<file path="src/rtl/ahb_dma_write_master_if.sv">
// Bus bundle for the AHB DMA write master: command handshake, status pulses
// and the AHB-Lite master signals.
//   master modport : the DMA engine (drives cmd_ready, done, err and the H* outputs)
//   slave  modport : the command source / AHB slave side (drives cmd_*, busy_req, HREADY, HRESP)
interface ahb_dma_write_master_if #(
  parameter int unsigned ADDR_W = 32,
  parameter int unsigned DATA_W = 32,
  parameter int unsigned LEN_W  = 6
);
  logic              cmd_valid;
  logic              cmd_ready;
  logic [ADDR_W-1:0] cmd_addr;
  logic [LEN_W-1:0]  cmd_len;
  logic [DATA_W-1:0] cmd_data;
  logic              busy_req;
  logic              done;
  logic              err;
  logic [ADDR_W-1:0] HADDR;
  logic [DATA_W-1:0] HWDATA;
  logic              HWRITE;
  logic [1:0]        HTRANS;
  logic [2:0]        HBURST;
  logic [2:0]        HSIZE;
  logic              HREADY;
  logic              HRESP;

  modport master (
    input  cmd_valid, cmd_addr, cmd_len, cmd_data, busy_req, HREADY, HRESP,
    output cmd_ready, done, err, HADDR, HWDATA, HWRITE, HTRANS, HBURST, HSIZE
  );

  modport slave (
    output cmd_valid, cmd_addr, cmd_len, cmd_data, busy_req, HREADY, HRESP,
    input  cmd_ready, done, err, HADDR, HWDATA, HWRITE, HTRANS, HBURST, HSIZE
  );
endinterface

</file>
<file path="src/rtl/ahb_dma_write_master.sv">
// AHB-Lite DMA write master: accepts a (start address, beat count, seed data)
// command and writes an incrementing burst whose data is seed + beat index.
// Address and data phases are pipelined; HREADY=0 freezes the bus outputs.
// Ports:
//   HCLK    : clock, rising edge
//   HRESETn : synchronous active-low reset
//   bus     : ahb_dma_write_master_if.master (command handshake, done/err, AHB signals)
// Build option: define AHB_DMA_BUSY_INSERT_EN to honour busy_req (BUSY cycles
// inside INCR bursts); otherwise busy_req is ignored.
module ahb_dma_write_master #(
  parameter int unsigned ADDR_W = 32,
  parameter int unsigned DATA_W = 32,
  parameter int unsigned LEN_W  = 6
) (
  input  logic                   HCLK,
  input  logic                   HRESETn,
  ahb_dma_write_master_if.master bus
);
  localparam int unsigned BYTES      = DATA_W / 8;
  localparam logic [2:0]  HSIZE_BEAT = (DATA_W == 64) ? 3'b011 : 3'b010;

  localparam logic [1:0] TR_IDLE   = 2'b00;
  localparam logic [1:0] TR_BUSY   = 2'b01;
  localparam logic [1:0] TR_NONSEQ = 2'b10;
  localparam logic [1:0] TR_SEQ    = 2'b11;

  localparam logic [2:0] HB_SINGLE = 3'b000;
  localparam logic [2:0] HB_INCR   = 3'b001;
  localparam logic [2:0] HB_INCR4  = 3'b011;
  localparam logic [2:0] HB_INCR8  = 3'b101;
  localparam logic [2:0] HB_INCR16 = 3'b111;

  typedef enum logic [2:0] {IDLE, NSEQ, BURST, LAST, ABORT} state_t;

  state_t            state_q;
  logic [ADDR_W-1:0] haddr_q;
  logic [DATA_W-1:0] hwdata_q;
  logic              hwrite_q;
  logic [1:0]        htrans_q;
  logic [2:0]        hburst_q;
  logic [2:0]        hsize_q;
  logic              cmd_ready_q;
  logic              done_q;
  logic              err_q;
  logic [DATA_W-1:0] data_q;   // data of the beat currently in its address phase
  logic [LEN_W-1:0]  len_q;
  logic [LEN_W-1:0]  beat_q;   // index of the beat currently in its address phase

  logic              err_ph_c;
  logic              busy_ins_c;
  logic [LEN_W-1:0]  last_beat_c;

  // Burst encoding is fixed for the whole transfer from the commanded length.
  function automatic logic [2:0] burst_of(input logic [LEN_W-1:0] len);
    if (len == LEN_W'(1))       return HB_SINGLE;
    else if (len == LEN_W'(4))  return HB_INCR4;
    else if (len == LEN_W'(8))  return HB_INCR8;
    else if (len == LEN_W'(16)) return HB_INCR16;
    else                        return HB_INCR;
  endfunction

  // First cycle of a two-cycle ERROR response.
  assign err_ph_c    = bus.HRESP && !bus.HREADY;
  assign last_beat_c = len_q - LEN_W'(1);

`ifdef AHB_DMA_BUSY_INSERT_EN
  assign busy_ins_c = bus.busy_req && (hburst_q == HB_INCR);
`else
  logic unused_busy_req_c;
  assign unused_busy_req_c = bus.busy_req;
  assign busy_ins_c        = 1'b0;
`endif

  // Transfer FSM with registered bus outputs; everything advances only on HREADY.
  always_ff @(posedge HCLK) begin
    if (!HRESETn) begin
      state_q     <= IDLE;
      haddr_q     <= '0;
      hwdata_q    <= '0;
      hwrite_q    <= 1'b0;
      htrans_q    <= TR_IDLE;
      hburst_q    <= HB_SINGLE;
      hsize_q     <= 3'b010;
      cmd_ready_q <= 1'b0;
      done_q      <= 1'b0;
      err_q       <= 1'b0;
      data_q      <= '0;
      len_q       <= '0;
      beat_q      <= '0;
    end else begin
      done_q  <= 1'b0;
      err_q   <= 1'b0;
      hsize_q <= HSIZE_BEAT;
      case (state_q)
        IDLE: begin
          cmd_ready_q <= 1'b1;
          if (bus.cmd_valid && cmd_ready_q) begin
            if (bus.cmd_len == '0) begin
              done_q <= 1'b1;
            end else begin
              state_q     <= NSEQ;
              cmd_ready_q <= 1'b0;
              hwrite_q    <= 1'b1;
              htrans_q    <= TR_NONSEQ;
              haddr_q     <= bus.cmd_addr;
              hburst_q    <= burst_of(bus.cmd_len);
              data_q      <= bus.cmd_data;
              len_q       <= bus.cmd_len;
              beat_q      <= '0;
            end
          end
        end
        NSEQ, BURST: begin
          if (err_ph_c) begin
            state_q  <= ABORT;
            htrans_q <= TR_IDLE;
          end else if (bus.HREADY) begin
            if (htrans_q == TR_BUSY) begin
              // BUSY carries no data phase: keep the pending address, counters idle.
              htrans_q <= busy_ins_c ? TR_BUSY : TR_SEQ;
            end else begin
              hwdata_q <= data_q;
              data_q   <= data_q + DATA_W'(1);
              if (beat_q == last_beat_c) begin
                state_q  <= LAST;
                htrans_q <= TR_IDLE;
              end else begin
                state_q  <= BURST;
                beat_q   <= beat_q + LEN_W'(1);
                haddr_q  <= haddr_q + ADDR_W'(BYTES);
                htrans_q <= (state_q == BURST && busy_ins_c) ? TR_BUSY : TR_SEQ;
              end
            end
          end
        end
        LAST: begin
          if (err_ph_c) begin
            state_q <= ABORT;
          end else if (bus.HREADY) begin
            state_q     <= IDLE;
            hwrite_q    <= 1'b0;
            cmd_ready_q <= 1'b1;
            if (bus.HRESP) err_q  <= 1'b1;
            else           done_q <= 1'b1;
          end
        end
        ABORT: begin
          htrans_q <= TR_IDLE;
          if (bus.HREADY) begin
            state_q     <= IDLE;
            hwrite_q    <= 1'b0;
            cmd_ready_q <= 1'b1;
            err_q       <= 1'b1;
          end
        end
        default: state_q <= IDLE;
      endcase
    end
  end

  assign bus.HADDR     = haddr_q;
  assign bus.HWDATA    = hwdata_q;
  assign bus.HWRITE    = hwrite_q;
  assign bus.HTRANS    = htrans_q;
  assign bus.HBURST    = hburst_q;
  assign bus.HSIZE     = hsize_q;
  assign bus.cmd_ready = cmd_ready_q;
  assign bus.done      = done_q;
  assign bus.err       = err_q;
endmodule

</file>
<file path="src/flat_wrapper.sv">
// flat-port wrapper written by rule: the top's interface ports become plain ports
module ahb_dma_write_master_flat 
#(
  parameter int unsigned ADDR_W = 32,
  parameter int unsigned DATA_W = 32,
  parameter int unsigned LEN_W  = 6
)
  (HCLK, HRESETn, bus_cmd_valid, bus_cmd_addr, bus_cmd_len, bus_cmd_data, bus_busy_req, bus_HREADY, bus_HRESP, bus_cmd_ready, bus_done, bus_err, bus_HADDR, bus_HWDATA, bus_HWRITE, bus_HTRANS, bus_HBURST, bus_HSIZE);
  ahb_dma_write_master_if #(.ADDR_W(ADDR_W), .DATA_W(DATA_W), .LEN_W(LEN_W)) bus_i ();
  input  logic HCLK;
  input  logic HRESETn;
  input wire logic [$bits(bus_i.cmd_valid)-1:0] bus_cmd_valid;
  input wire logic [$bits(bus_i.cmd_addr)-1:0] bus_cmd_addr;
  input wire logic [$bits(bus_i.cmd_len)-1:0] bus_cmd_len;
  input wire logic [$bits(bus_i.cmd_data)-1:0] bus_cmd_data;
  input wire logic [$bits(bus_i.busy_req)-1:0] bus_busy_req;
  input wire logic [$bits(bus_i.HREADY)-1:0] bus_HREADY;
  input wire logic [$bits(bus_i.HRESP)-1:0] bus_HRESP;
  output wire logic [$bits(bus_i.cmd_ready)-1:0] bus_cmd_ready;
  output wire logic [$bits(bus_i.done)-1:0] bus_done;
  output wire logic [$bits(bus_i.err)-1:0] bus_err;
  output wire logic [$bits(bus_i.HADDR)-1:0] bus_HADDR;
  output wire logic [$bits(bus_i.HWDATA)-1:0] bus_HWDATA;
  output wire logic [$bits(bus_i.HWRITE)-1:0] bus_HWRITE;
  output wire logic [$bits(bus_i.HTRANS)-1:0] bus_HTRANS;
  output wire logic [$bits(bus_i.HBURST)-1:0] bus_HBURST;
  output wire logic [$bits(bus_i.HSIZE)-1:0] bus_HSIZE;
  assign bus_i.cmd_valid = bus_cmd_valid;
  assign bus_i.cmd_addr = bus_cmd_addr;
  assign bus_i.cmd_len = bus_cmd_len;
  assign bus_i.cmd_data = bus_cmd_data;
  assign bus_i.busy_req = bus_busy_req;
  assign bus_i.HREADY = bus_HREADY;
  assign bus_i.HRESP = bus_HRESP;
  assign bus_cmd_ready = bus_i.cmd_ready;
  assign bus_done = bus_i.done;
  assign bus_err = bus_i.err;
  assign bus_HADDR = bus_i.HADDR;
  assign bus_HWDATA = bus_i.HWDATA;
  assign bus_HWRITE = bus_i.HWRITE;
  assign bus_HTRANS = bus_i.HTRANS;
  assign bus_HBURST = bus_i.HBURST;
  assign bus_HSIZE = bus_i.HSIZE;
  ahb_dma_write_master #(.ADDR_W(ADDR_W), .DATA_W(DATA_W), .LEN_W(LEN_W)) u_core (.HCLK(HCLK), .HRESETn(HRESETn), .bus(bus_i));
endmodule
</file>
<file path="config.mk">
export PLATFORM = asap7
export DESIGN_NAME = ahb_dma_write_master_flat
export DESIGN_NICKNAME = d
export VERILOG_FILES = /design/src/rtl/ahb_dma_write_master_if.sv /design/src/rtl/ahb_dma_write_master.sv /design/src/flat_wrapper.sv
export SDC_FILE = /design/constraint.sdc
export NUM_CORES = 1
export LEC_CHECK = 0
export BUFFER_PORTS_ARGS = -buffer_cell BUFx4_ASAP7_75t_R
export CORE_MARGIN = 1.2
export CORE_UTILIZATION = 40
export CORNER = WC
export CTS_CLUSTER_DIAMETER = 15
export DETAILED_ROUTE_END_ITERATION = 16
export PLACE_DENSITY = 0.68
export SKIP_LAST_GASP = 1
export SLEW_MARGIN = 10
export SYNTH_ARGS = -nofsm -noshare
export SYNTH_HDL_FRONTEND = slang
export SYNTH_SLANG_ARGS = --single-unit
</file>
<file path="constraint.sdc">
# times in ps, capacitances in fF
create_clock -name HCLK -period 882 [get_ports HCLK]
set_clock_uncertainty 10 [all_clocks]
set_input_delay 176.4 -clock HCLK [delete_from_list [all_inputs] [get_ports HCLK]]
set_output_delay 176.4 -clock HCLK [all_outputs]
set_load 2 [all_outputs]
</file>
==> results of run 1 <==
[layer usage]
layer  up-vias  global-route usage  part of all wire
M3         527               0.170              0.47
M7           -                   0                 0
M4         111              0.0270             0.088
M6           0                   0                 0
M1        3354                   -                 -
M2        4687               0.204              0.41
M5           0              0.0281             0.040
[worst paths after layout]
kind,startpoint,endpoint,cells after the start
setup / recovery,u_core.len_q[0],u_core.bus.HADDR[19],7
hold / removal,u_core.bus.cmd_ready,u_core.bus.done,2
setup reg to reg,u_core.len_q[0],u_core.bus.HADDR[19],7
hold reg to reg,u_core.bus.cmd_ready,u_core.bus.done,2
[Yosys cell counts]
master / n / area, sq um
NAND2x1_ASAP7_75t_R: 43 / 3.76
AOI22x1_ASAP7_75t_R: 2 / 0.292
BUFx5_ASAP7_75t_R: 1 / 0.117
AO32x1_ASAP7_75t_R: 15 / 1.75
AO222x2_ASAP7_75t_R: 2 / 0.350
OA21x2_ASAP7_75t_R: 68 / 6.94
AOI211x1_ASAP7_75t_R: 5 / 0.875
XNOR2x2_ASAP7_75t_R: 13 / 2.08
OR5x1_ASAP7_75t_R: 13 / 1.52
OA22x2_ASAP7_75t_R: 1 / 0.146
XOR2x2_ASAP7_75t_R: 4 / 0.642
AND5x1_ASAP7_75t_R: 3 / 0.350
OR3x1_ASAP7_75t_R: 52 / 4.55
AOI21x1_ASAP7_75t_R: 15 / 1.75
NOR3x1_ASAP7_75t_R: 2 / 0.321
NAND3x1_ASAP7_75t_R: 3 / 0.481
BUFx2_ASAP7_75t_R: 106 / 7.73
OA211x2_ASAP7_75t_R: 53 / 6.18
AO22x1_ASAP7_75t_R: 14 / 1.84
OR4x1_ASAP7_75t_R: 25 / 2.55
AO211x2_ASAP7_75t_R: 1 / 0.233
AO221x1_ASAP7_75t_R: 5 / 0.729
AND4x1_ASAP7_75t_R: 18 / 1.84
AO21x1_ASAP7_75t_R: 72 / 6.30
AOI221x1_ASAP7_75t_R: 1 / 0.204
AO31x2_ASAP7_75t_R: 2 / 0.467
AND2x4_ASAP7_75t_R: 1 / 0.146
DFFHQNx1_ASAP7_75t_R: 120 / 35.0
NOR2x1_ASAP7_75t_R: 17 / 1.49
BUFx6f_ASAP7_75t_R: 8 / 1.17
TIEHIx1_ASAP7_75t_R: 1 / 0.0437
OA31x2_ASAP7_75t_R: 2 / 0.437
INVx1_ASAP7_75t_R: 121 / 5.29
TIELOx1_ASAP7_75t_R: 1 / 0.0437
OR4x2_ASAP7_75t_R: 5 / 0.583
AND2x2_ASAP7_75t_R: 29 / 2.54
AND3x1_ASAP7_75t_R: 47 / 4.11
OAI21x1_ASAP7_75t_R: 20 / 2.33
AO33x2_ASAP7_75t_R: 2 / 0.292
OR5x2_ASAP7_75t_R: 2 / 0.262
BUFx3_ASAP7_75t_R: 7 / 0.612
OR2x2_ASAP7_75t_R: 9 / 0.787
[where the power goes]
part	total (W)	switching, W	internal, W	leakage [nW]
Sequential	0.000234	0.0000346	0.000199	316
Combinational	0.000313	0.000156	0.000156	1290
Clock	0.000172	0.0000585	0.000113	134
[cell families after synthesis]
family | after synthesis | share of synthesized area
compound gates | 280 | 0.285
simple gates | 269 | 0.232
buf+inv | 243 | 0.137
flops | 120 | 0.321
xor+xnor | 17 | 0.0250
other cells | 2 | 0.000802
[worst max-delay path, stage by stage (launching register included)]
cell	delay [ps]
DFFHQNx1_ASAP7_75t_R	111
AND4x1_ASAP7_75t_R	76
XNOR2x2_ASAP7_75t_R	62
AOI211x1_ASAP7_75t_R	51
AO221x1_ASAP7_75t_R	71
BUFx2_ASAP7_75t_R	99
AND4x1_ASAP7_75t_R	70
OA31x2_ASAP7_75t_R	42
[layout make-up]
class / count / share of cell area
Clock inverter: 8 / 0.00589
Clock buffer: 24 / 0.0454
Timing Repair Buffer: 167 / 0.132
Sequential cell: 120 / 0.277
Tie cell: 3 / 0.00104
Inverter: 121 / 0.0419
Tap cell: 120 / 0.0277
Multi-Input combinational cell: 566 / 0.468
[per-stage QoR]
step | setup slack (ps) | hold slack, ps | utilization | instances | instance area [sq um]
after global routing | 243 | 83.0 | 0.473 | 1129 | 126
after floorplan | 296 | 72.8 | - | 932 | 109
after global placement | 173 | 83.9 | 0.449 | 1097 | 120
final | 262 | 83.0 | 0.473 | 1129 | 126
after CTS | 265 | 82.7 | 0.473 | 1129 | 126
after detailed placement | 175 | 83.1 | 0.449 | 1097 | 120
[sequential cells by signal (all words and copies together) (netlist names)]
| name | flops |
|---|---|
| u_core.beat_q | 6 |
| u_core.bus.HWRITE | 1 |
| u_core.bus.cmd_ready | 1 |
| u_core.state_q | 3 |
| u_core.data_q | 32 |
| u_core.bus.HADDR | 32 |
| u_core.bus.err | 1 |
| u_core.bus.HTRANS | 2 |
| u_core.bus.HWDATA | 32 |
| u_core.bus.HBURST | 3 |
| u_core.bus.done | 1 |
| u_core.len_q | 6 |
==> out/qor_table.md, run 1 <==
| Item | Reported |
|:---|:---|
| Outcome | completed |
| Initial Util | 0.409 |
| Worst endpoint required time | 974 ps |
| Diodes inserted | 0 |
| CP startpoint kind | flip-flop |
| CP Max Fanout | 26 |
| Die Width | 18.9 um |
| TritonRoute pass-1 iters | 4 |
| IO Pins | 152 |
| Hold-fix buffers, CTS | 0 |
| Fraction of the yosys area taken by sequential cells | 0.321 |
| Combined area of the multi-input logic cells | 59.1 sq um |
| Buffers inserted during post-CTS setup optimization | 0 |
| Classification of the worst setup path | reg2reg |
| Floorplan Core Area | 267 sq um |
| Final Hold Viols | 0 |
| Placer congestion estimate | 0.529 |
| Insertion delay to the later sink of the worst-skew pair | 124 ps |
| Count of buffers from port buffering | 147 |
| Vias per Instance | 7.69 |
| Total number of yosys warnings | 1 |
| Overflow left after global routing | 0 |
| Number of cells produced by synthesis | 931 |
| Hold/Removal Path Class | reg2reg |
| Vertical die dimension | 18.9 um |
| Clock Path Buffers | 2 |
| Mean instance size in the synthesized netlist | 0.117 sq um |
| Peak Freq | 1610 MHz |
| Floorplan row count | 60 |
| Post-cts sizing count | 0 |
| Routed Wire Length | 2660 um |
| Total global-route track usage | 0.0879 |
| Most common cell after layout, fill and taps aside | BUFx4_ASAP7_75t_R |
| Setup Total Neg Slack | 0 ps |
| Die area | 358 sq um |
| Cell area after synthesis | 109 sq um |
| Post-route fraction of the period consumed by the critical path | 0.703 |
| Max Slew Vio Count | 0 |
| Area added between synthesis and finish | 15.7% |
| DRT antenna net count | 0 |
| Count of final setup violators | 0 |
| Fill cell total of the finished layout | 1429 |
| Combined flip-flop and latch cell area | 35.0 sq um |
| Post-layout min period | 620 ps |
| WL per Instance | 2.36 um |
| Ratio of cells with drive above 1 in the final layout | 0.389 |
| Number of nets in the layout | 1072 |
| Detailed Place HPWL | 1840 um |
| Transition time of the tightest slew-check pin | 246 ps |
| Leakage power figure | 1740 nW |
| Worst-case register-to-register setup slack | 262 ps |
| Setup repair after global routing missed its margin | no |
| Routed vias | 8679 |
| Number of global-route vias before repair | 7858 |
| Nature of the critical path endpoint | flip-flop |
| TritonCTS clock tree | built |
| Count of routing violations after the opening detailed-route iteration | 201 |
| Maximum vdd ir drop | 0.00232 V |
| Largest net degree at the start of global routing | 61 |
| Clock sink count | 120 |
| CTS root buf | BUFx4_ASAP7_75t_R |
| Max_cap viols | 0 |
| Clock transition at the registers of the reported paths | 23 ps |
| Post-synthesis cell type count | 42 |
| H-Tree Level Count | 4 |
| Critical path arrival | 711 ps |
| Power per unit of standard cell area | 5700 nW/um^2 |
| Routed wl M4 | 235 um |
| Register bit total from synthesis | 120 |
| Design Power | 0.000719 W |
| DRC violations left | 0 |
| Max transition margin | 0.231 |
| M3 layer wire length in the routed design | 1240 um |
| M2 wire length | 1080 um |
| Wire length of the first global-routing pass | 4090 um |
| TritonCTS buffer count | 17 |
| Top library cells by usage in the layout, fill and taps aside | BUFx4_ASAP7_75t_R (148), INVx1_ASAP7_75t_R (121), DFFHQNx1_ASAP7_75t_R (120) |
Power figures use the tool's default switching activity.
==> run 2: changes to the inputs <==
==> constraint.sdc (replaced) <==
# times in ps, capacitances in fF
create_clock -name HCLK -period 585 [get_ports HCLK]
set_clock_uncertainty 10 [all_clocks]
set_input_delay 117 -clock HCLK [delete_from_list [all_inputs] [get_ports HCLK]]
set_output_delay 117 -clock HCLK [all_outputs]
set_load 2 [all_outputs]
==> out/qor_table.md, run 2 (synthesis results as in run 1) <==
| Item | Reported |
|:---|:---|
| Outcome | completed |
| Vertical die dimension | 18.9 um |
| Maximum vdd ir drop | 0.00417 V |
| Comb pwr share | 0.445 |
| Largest net degree at the start of global routing | 54 |
| Worst setup path startpoint | u_core.state_q[1] |
| TritonCTS buffer count | 17 |
| Ratio of cells with drive above 1 in the final layout | 0.401 |
| TritonCTS clock tree | built |
| WL per Instance | 2.31 um |
| Hold/Removal Path Class | in2reg |
| Max_cap viols | 0 |
| Die area | 358 sq um |
| Die Width | 18.9 um |
| Share of power burned in registers | 0.320 |
| Insertion delay to the later sink of the worst-skew pair | 127 ps |
| Critical path arrival | 637 ps |
| Design Power | 0.00109 W |
| M2 wire length | 1040 um |
| Fill cell total of the finished layout | 1405 |
| Utilization after layout | 0.479 |
| Peak Freq | 1840 MHz |
| Buffering stage count on the worst path with inverters included | 1 |
| Setup Total Neg Slack | 0 ps |
| Family of cells with the greatest summed delay on the critical path | simple AND/OR/NAND/NOR gates |
| Diodes inserted | 0 |
| Origin of the critical flop-to-flop path | u_core.state_q[1] |
| Number of global-route vias before repair | 7925 |
| Hold wc startpoint | bus_HREADY |
| Nature of the critical path endpoint | flip-flop |
| M3 layer wire length in the routed design | 1240 um |
| CTS root buf | BUFx4_ASAP7_75t_R |
| Buffers inserted during post-CTS setup optimization | 0 |
| Dpl cells | 1118 |
| Total global-route track usage | 0.0882 |
| Power share of the clock group | 0.235 |
| Post-layout min period | 545 ps |
| Initial Util | 0.409 |
| H-Tree Level Count | 4 |
| Clock Path Buffers | 2 |
| Floorplan Core Area | 267 sq um |
| CP Max Fanout | 38 |
| Count of routing violations after the opening detailed-route iteration | 176 |
| Count of buffers from port buffering | 147 |
| Net switching power | 0.000373 W |
| Worst slack at placement | 13.7 ps |
| Worst-case register-to-register setup slack | 40 ps |
| Max transition margin | 0.373 |
| Overflow left after global routing | 0 |
| TritonRoute pass-1 iters | 4 |
| CP startpoint kind | flip-flop |
| Most common cell after layout, fill and taps aside | BUFx4_ASAP7_75t_R |
| Post-route fraction of the period consumed by the critical path | 0.931 |
| Vias per Instance | 7.51 |
| Leakage power figure | 1780 nW |
| Max Slew Vio Count | 0 |
| Clock transition at the registers of the reported paths | 23 ps |
| Clock sink count | 120 |
| Power per unit of standard cell area | 8520 nW/um^2 |
| Routed vias | 8632 |
| Count of final setup violators | 0 |
| Placer congestion estimate | 0.573 |
| Final Hold Viols | 0 |
| Routed Wire Length | 2650 um |
| Max stage delay on crit path | 107 ps |
| IO Pins | 152 |
| Top library cells by usage in the layout, fill and taps aside | BUFx4_ASAP7_75t_R (148), INVx1_ASAP7_75t_R (121), DFFHQNx1_ASAP7_75t_R (120) |
| CP max-delay cell | DFFHQNx1_ASAP7_75t_R |
| Number of nets in the layout | 1093 |
| Setup repair after global routing missed its margin | no |
| Classification of the worst setup path | reg2reg |
| DRC violations left | 0 |
| Area added between synthesis and finish | 17.1% |
| Final worst slack | 40.1 ps |
| Post-cts sizing count | 0 |
| Net Sw Frac | 0.343 |
| Floorplan row count | 60 |
| Wire length of the first global-routing pass | 4110 um |
| Final cell count without fillers | 1149 |
| DRT antenna net count | 0 |
| Hold-fix buffers, CTS | 0 |
| Worst endpoint required time | 678 ps |
| Routed wl M4 | 267 um |
| Detailed Place HPWL | 1950 um |
| Critical path, cell by cell | XOR2x2 > AND2x4 > BUFx3 > AND3x1 > AO21x1 > AO22x1 > AND2x2 |
| Internal power of the cells | 0.000713 W |
| Transition time of the tightest slew-check pin | 201 ps |
## run 2: cell types whose count changed in the layout (fill, tap and decap cells not counted)
| cell | change |
|---|---|
| INVx6_ASAP7_75t_R | -1 |
| INVx5_ASAP7_75t_R | -2 |
| BUFx4f_ASAP7_75t_R | +1 |
| BUFx3_ASAP7_75t_R | +4 |
| BUFx2_ASAP7_75t_R | +17 |
| BUFx6f_ASAP7_75t_R | +1 |
## run 2: cell type report
cell class	count	area, sq um	share of cell area
multi-input cells	566	59.1	0.463
tie cells	3	0.131	0.00103
clock buffers	26	5.92	0.0463
clock inverters	5	0.423	0.00331
flip-flops and latches	120	35.0	0.274
well taps	120	3.50	0.0274
repair buffers	188	18.4	0.144
inverters	121	5.29	0.0414
## run 2: final timing paths
kind,endpoint,cells past startpoint
max,u_core.data_q[4],7
min,u_core.bus.err,2
max reg2reg,u_core.data_q[4],7
min reg2reg,u_core.bus.HWDATA[28],1
## run 2: routing by layer
| layer | up-vias | track usage | part of all wire |
|---|---|---|---|
| M7 | - | 0 | 0 |
| M6 | 0 | 0 | 0 |
| M5 | 0 | 0.0250 | 0.037 |
| M4 | 107 | 0.0303 | 0.10 |
| M3 | 531 | 0.167 | 0.47 |
| M2 | 4599 | 0.209 | 0.39 |
| M1 | 3395 | - | - |
## run 2: power by group through the flow
| stage | combinational [W] | sequential [W] | clock, W |
|---|---|---|---|
| detailed placement | 0.000484 | 0.000355 | 0 |
| floorplan | 0.000401 | 0.000347 | 0 |
| finish | 0.000484 | 0.000348 | 0.000256 |
| global placement | 0.000481 | 0.000355 | 0 |
| CTS | 0.000486 | 0.000348 | 0.000257 |
| global route | 0.000509 | 0.000353 | 0.000264 |
## run 2: metrics by stage
step,hold slack [ps],instance area [sq um]
6_report,28.7,128
5_1_grt,21.8,128
4_1_cts,26.6,128
3_5_place_dp,81.1,121
3_3_place_gp,81.6,121
2_1_floorplan,72.8,109
## run 2: worst reg2reg max path, delay by kind of cell, from the launching register on
kind                   cells  stage delay (ps)
buffers and inverters      1               82
AND/OR/NAND/NOR            3              174
flip-flops                 1              107
XOR/XNOR                   1               95
AO/OA/AOI/OAI              2               57
==> run 3: changes to the inputs <==
--- a/config.mk
+++ b/config.mk
@@ -6,12 +6,13 @@
 export NUM_CORES = 1
 export LEC_CHECK = 0
 export BUFFER_PORTS_ARGS = -buffer_cell BUFx4_ASAP7_75t_R
+export CORE_ASPECT_RATIO = 1.1
 export CORE_MARGIN = 1.2
 export CORE_UTILIZATION = 40
 export CORNER = WC
 export CTS_CLUSTER_DIAMETER = 15
 export DETAILED_ROUTE_END_ITERATION = 16
-export PLACE_DENSITY = 0.68
+export PLACE_DENSITY = 0.7
 export SKIP_LAST_GASP = 1
 export SLEW_MARGIN = 10
 export SYNTH_ARGS = -nofsm -noshare
==> constraint.sdc (replaced) <==
# times in ps, capacitances in fF
create_clock -name HCLK -period 485 [get_ports HCLK]
set_clock_uncertainty 10 [all_clocks]
set_input_delay 97 -clock HCLK [delete_from_list [all_inputs] [get_ports HCLK]]
set_output_delay 97 -clock HCLK [all_outputs]
set_load 2 [all_outputs]
==> out/qor_table.md, run 3 (synthesis results as in run 1) <==
| Item | Reported |
|:---|:---|
| Hold/Removal Path Class | in2reg |
| Origin of the critical flop-to-flop path | u_core.len_q[3] |
| Cell depth of the worst hold path | 3 |
| Peak Freq | 2030 MHz |
| Area added between synthesis and finish | 26.1% |
| Worst endpoint required time | 577 ps |
| Post-route fraction of the period consumed by the critical path | 1.02 |
| Post-layout min period | 493 ps |
| IO Pins | 152 |
| Overflow left after global routing | 0 |
| Count of routing violations after the opening detailed-route iteration | 166 |
| Number of cells on the worst reg-to-reg path | 7 |
| Net switching power | 0.000470 W |
| Routed vias | 9123 |
| Die area | 358 sq um |
| Final worst slack | -7.92 ps |
| Routed Wire Length | 2820 um |
| Power share of the clock group | 0.238 |
| Number of global-route vias before repair | 8341 |
| Detailed Place HPWL | 2070 um |
| DRC violations left | 0 |
| Max Slew Vio Count | 0 |
| CP startpoint kind | flip-flop |
| Critical path arrival | 585 ps |
| Comb pwr share | 0.481 |
| R2R Path End | u_core.bus.HADDR[16] |
| Count of final setup violators | 5 |
| Setup repair after global routing missed its margin | yes |
| Classification of the worst setup path | reg2reg |
| Violated checks | setup timing |
| CP Max Fanout | 29 |
| H-Tree Level Count | 4 |
| Leakage power figure | 1980 nW |
| Ratio of cells with drive above 1 in the final layout | 0.459 |
| Max transition margin | 0.593 |
| WL per Instance | 2.24 um |
| Vertical die dimension | 19.7 um |
| Most common cell after layout, fill and taps aside | BUFx4_ASAP7_75t_R |
| Hold wc startpoint | bus_cmd_addr[7] |
| Diodes inserted | 0 |
| M3 layer wire length in the routed design | 1400 um |
| Wire length of the first global-routing pass | 4230 um |
| Power per unit of standard cell area | 10300 nW/um^2 |
| M2 wire length | 1020 um |
| TritonRoute pass-1 iters | 4 |
| Routed wl M4 | 308 um |
| Internal power of the cells | 0.000945 W |
| Maximum vdd ir drop | 0.00390 V |
| Net Sw Frac | 0.332 |
| Top library cells by usage in the layout, fill and taps aside | BUFx4_ASAP7_75t_R (149), INVx1_ASAP7_75t_R (121), DFFHQNx1_ASAP7_75t_R (120) |
| DRT antenna net count | 0 |
| Clock sink count | 120 |
| Vias per Instance | 7.25 |
| TritonCTS buffer count | 17 |
| Transition time of the tightest slew-check pin | 130 ps |
| Initial Util | 0.410 |
| Insertion delay to the later sink of the worst-skew pair | 126 ps |
| Nature of the critical path endpoint | flip-flop |
| Floorplan row count | 63 |
| Total global-route track usage | 0.0925 |
| Number of nets in the layout | 1195 |
| Final non-filler cell area | 138 sq um |
| Largest net degree at the start of global routing | 44 |
| Count of buffers from port buffering | 147 |
| TritonCTS clock tree | built |
| Floorplan Core Area | 266 sq um |
| End of the worst hold path | u_core.bus.HADDR[7] |
| Worst-case register-to-register setup slack | -8 ps |
| Outcome | complete, but fails checks |
| Max_cap viols | 0 |
| Top sig layer | M5 |
| Final Hold Viols | 0 |
| Clock Path Buffers | 2 |
| CTS root buf | BUFx4_ASAP7_75t_R |
| Setup Total Neg Slack | -23.2 ps |
| Share of power burned in registers | 0.282 |
| Die Width | 18.1 um |
| Final cell count without fillers | 1258 |
| Dpl cells | 1214 |
| Clock transition at the registers of the reported paths | 22 ps |
| DP Area | 129 sq um |
| Placer congestion estimate | 0.561 |
[run 3: cell types whose count changed in the layout (fill, tap and decap cells not counted), sizes merged]
cell | previous run | this run
BUF | 214 | 318
INV | 126 | 124
OR3 | 52 | 53
[run 3: routing by layer]
metal,track usage,up-vias
M1,-,3602
M2,0.204,4852
M3,0.192,572
M4,0.0288,97
M5,0.0240,0
M6,0,0
M7,0,-
[run 3: metrics by stage]
step	util	hold slack (ps)	worst slack [ps]	total power [W]
final	0.516	14.1	-7.92	0.00142
after global routing	0.516	5.95	-17.0	0.00146
after floorplan	-	72.8	-34.2	0.000904
after detailed placement	0.485	78.1	-62.9	0.00107
after global placement	0.485	76.2	-59.4	0.00107
after CTS	0.513	9.42	-0.730	0.00141
[run 3: how the worst max path moves through the flow]
stage	from	to	slack, ps	cells after the start
2_1_floorplan	u_core.len_q[0]	u_core.bus.HADDR[23]	-34	7
3_3_place_gp	bus_cmd_len[5]	u_core.data_q[3]	-59	8
3_5_place_dp	bus_cmd_len[5]	u_core.data_q[3]	-63	8
4_1_cts	u_core.len_q[3]	u_core.beat_q[2]	-0.7	8
5_1_grt	u_core.len_q[3]	u_core.beat_q[2]	-17	8
6_report	u_core.len_q[3]	u_core.bus.HADDR[16]	-8	7
[run 3: power groups by stage]
stage | Sequential, W | Clock, W | Combinational (W)
2_1_floorplan | 0.000419 | 0 | 0.000485
3_3_place_gp | 0.000407 | 0 | 0.000661
3_5_place_dp | 0.000407 | 0 | 0.000665
4_1_cts | 0.000399 | 0.000338 | 0.000671
5_1_grt | 0.000403 | 0.000347 | 0.000712
6_report | 0.000399 | 0.000337 | 0.000681
[run 3: cell type report]
class / instances / area, sq um
Multi-Input combinational cell: 567 / 59.5
Tap cell: 126 / 3.67
Inverter: 121 / 5.29
Fill cell: 1431 / 129
Clock inverter: 3 / 0.248
Clock buffer: 29 / 6.78
Tie cell: 3 / 0.131
Sequential cell: 120 / 35.0
Timing Repair Buffer: 289 / 27.0
[run 3: worst max-delay path: stages, from the launching register on]
cell and delay (ps):
DFFHQNx1_ASAP7_75t_R 88, AND4x2_ASAP7_75t_R 64, XNOR2x2_ASAP7_75t_R 57, AOI211x1_ASAP7_75t_R 40, AO221x1_ASAP7_75t_R 54, BUFx10_ASAP7_75t_R 48, AND4x1_ASAP7_75t_R 55, OA31x2_ASAP7_75t_R 40
[run 3: timing repair]
item | CTS | global route
setup buffers | 2 | 8
setup endpoints to repair | 13 | 36
gates resized for setup | 6 | 8
gates cloned | 0 | 2
hold buffers | 0 | 0
pin swaps | 0 | 13
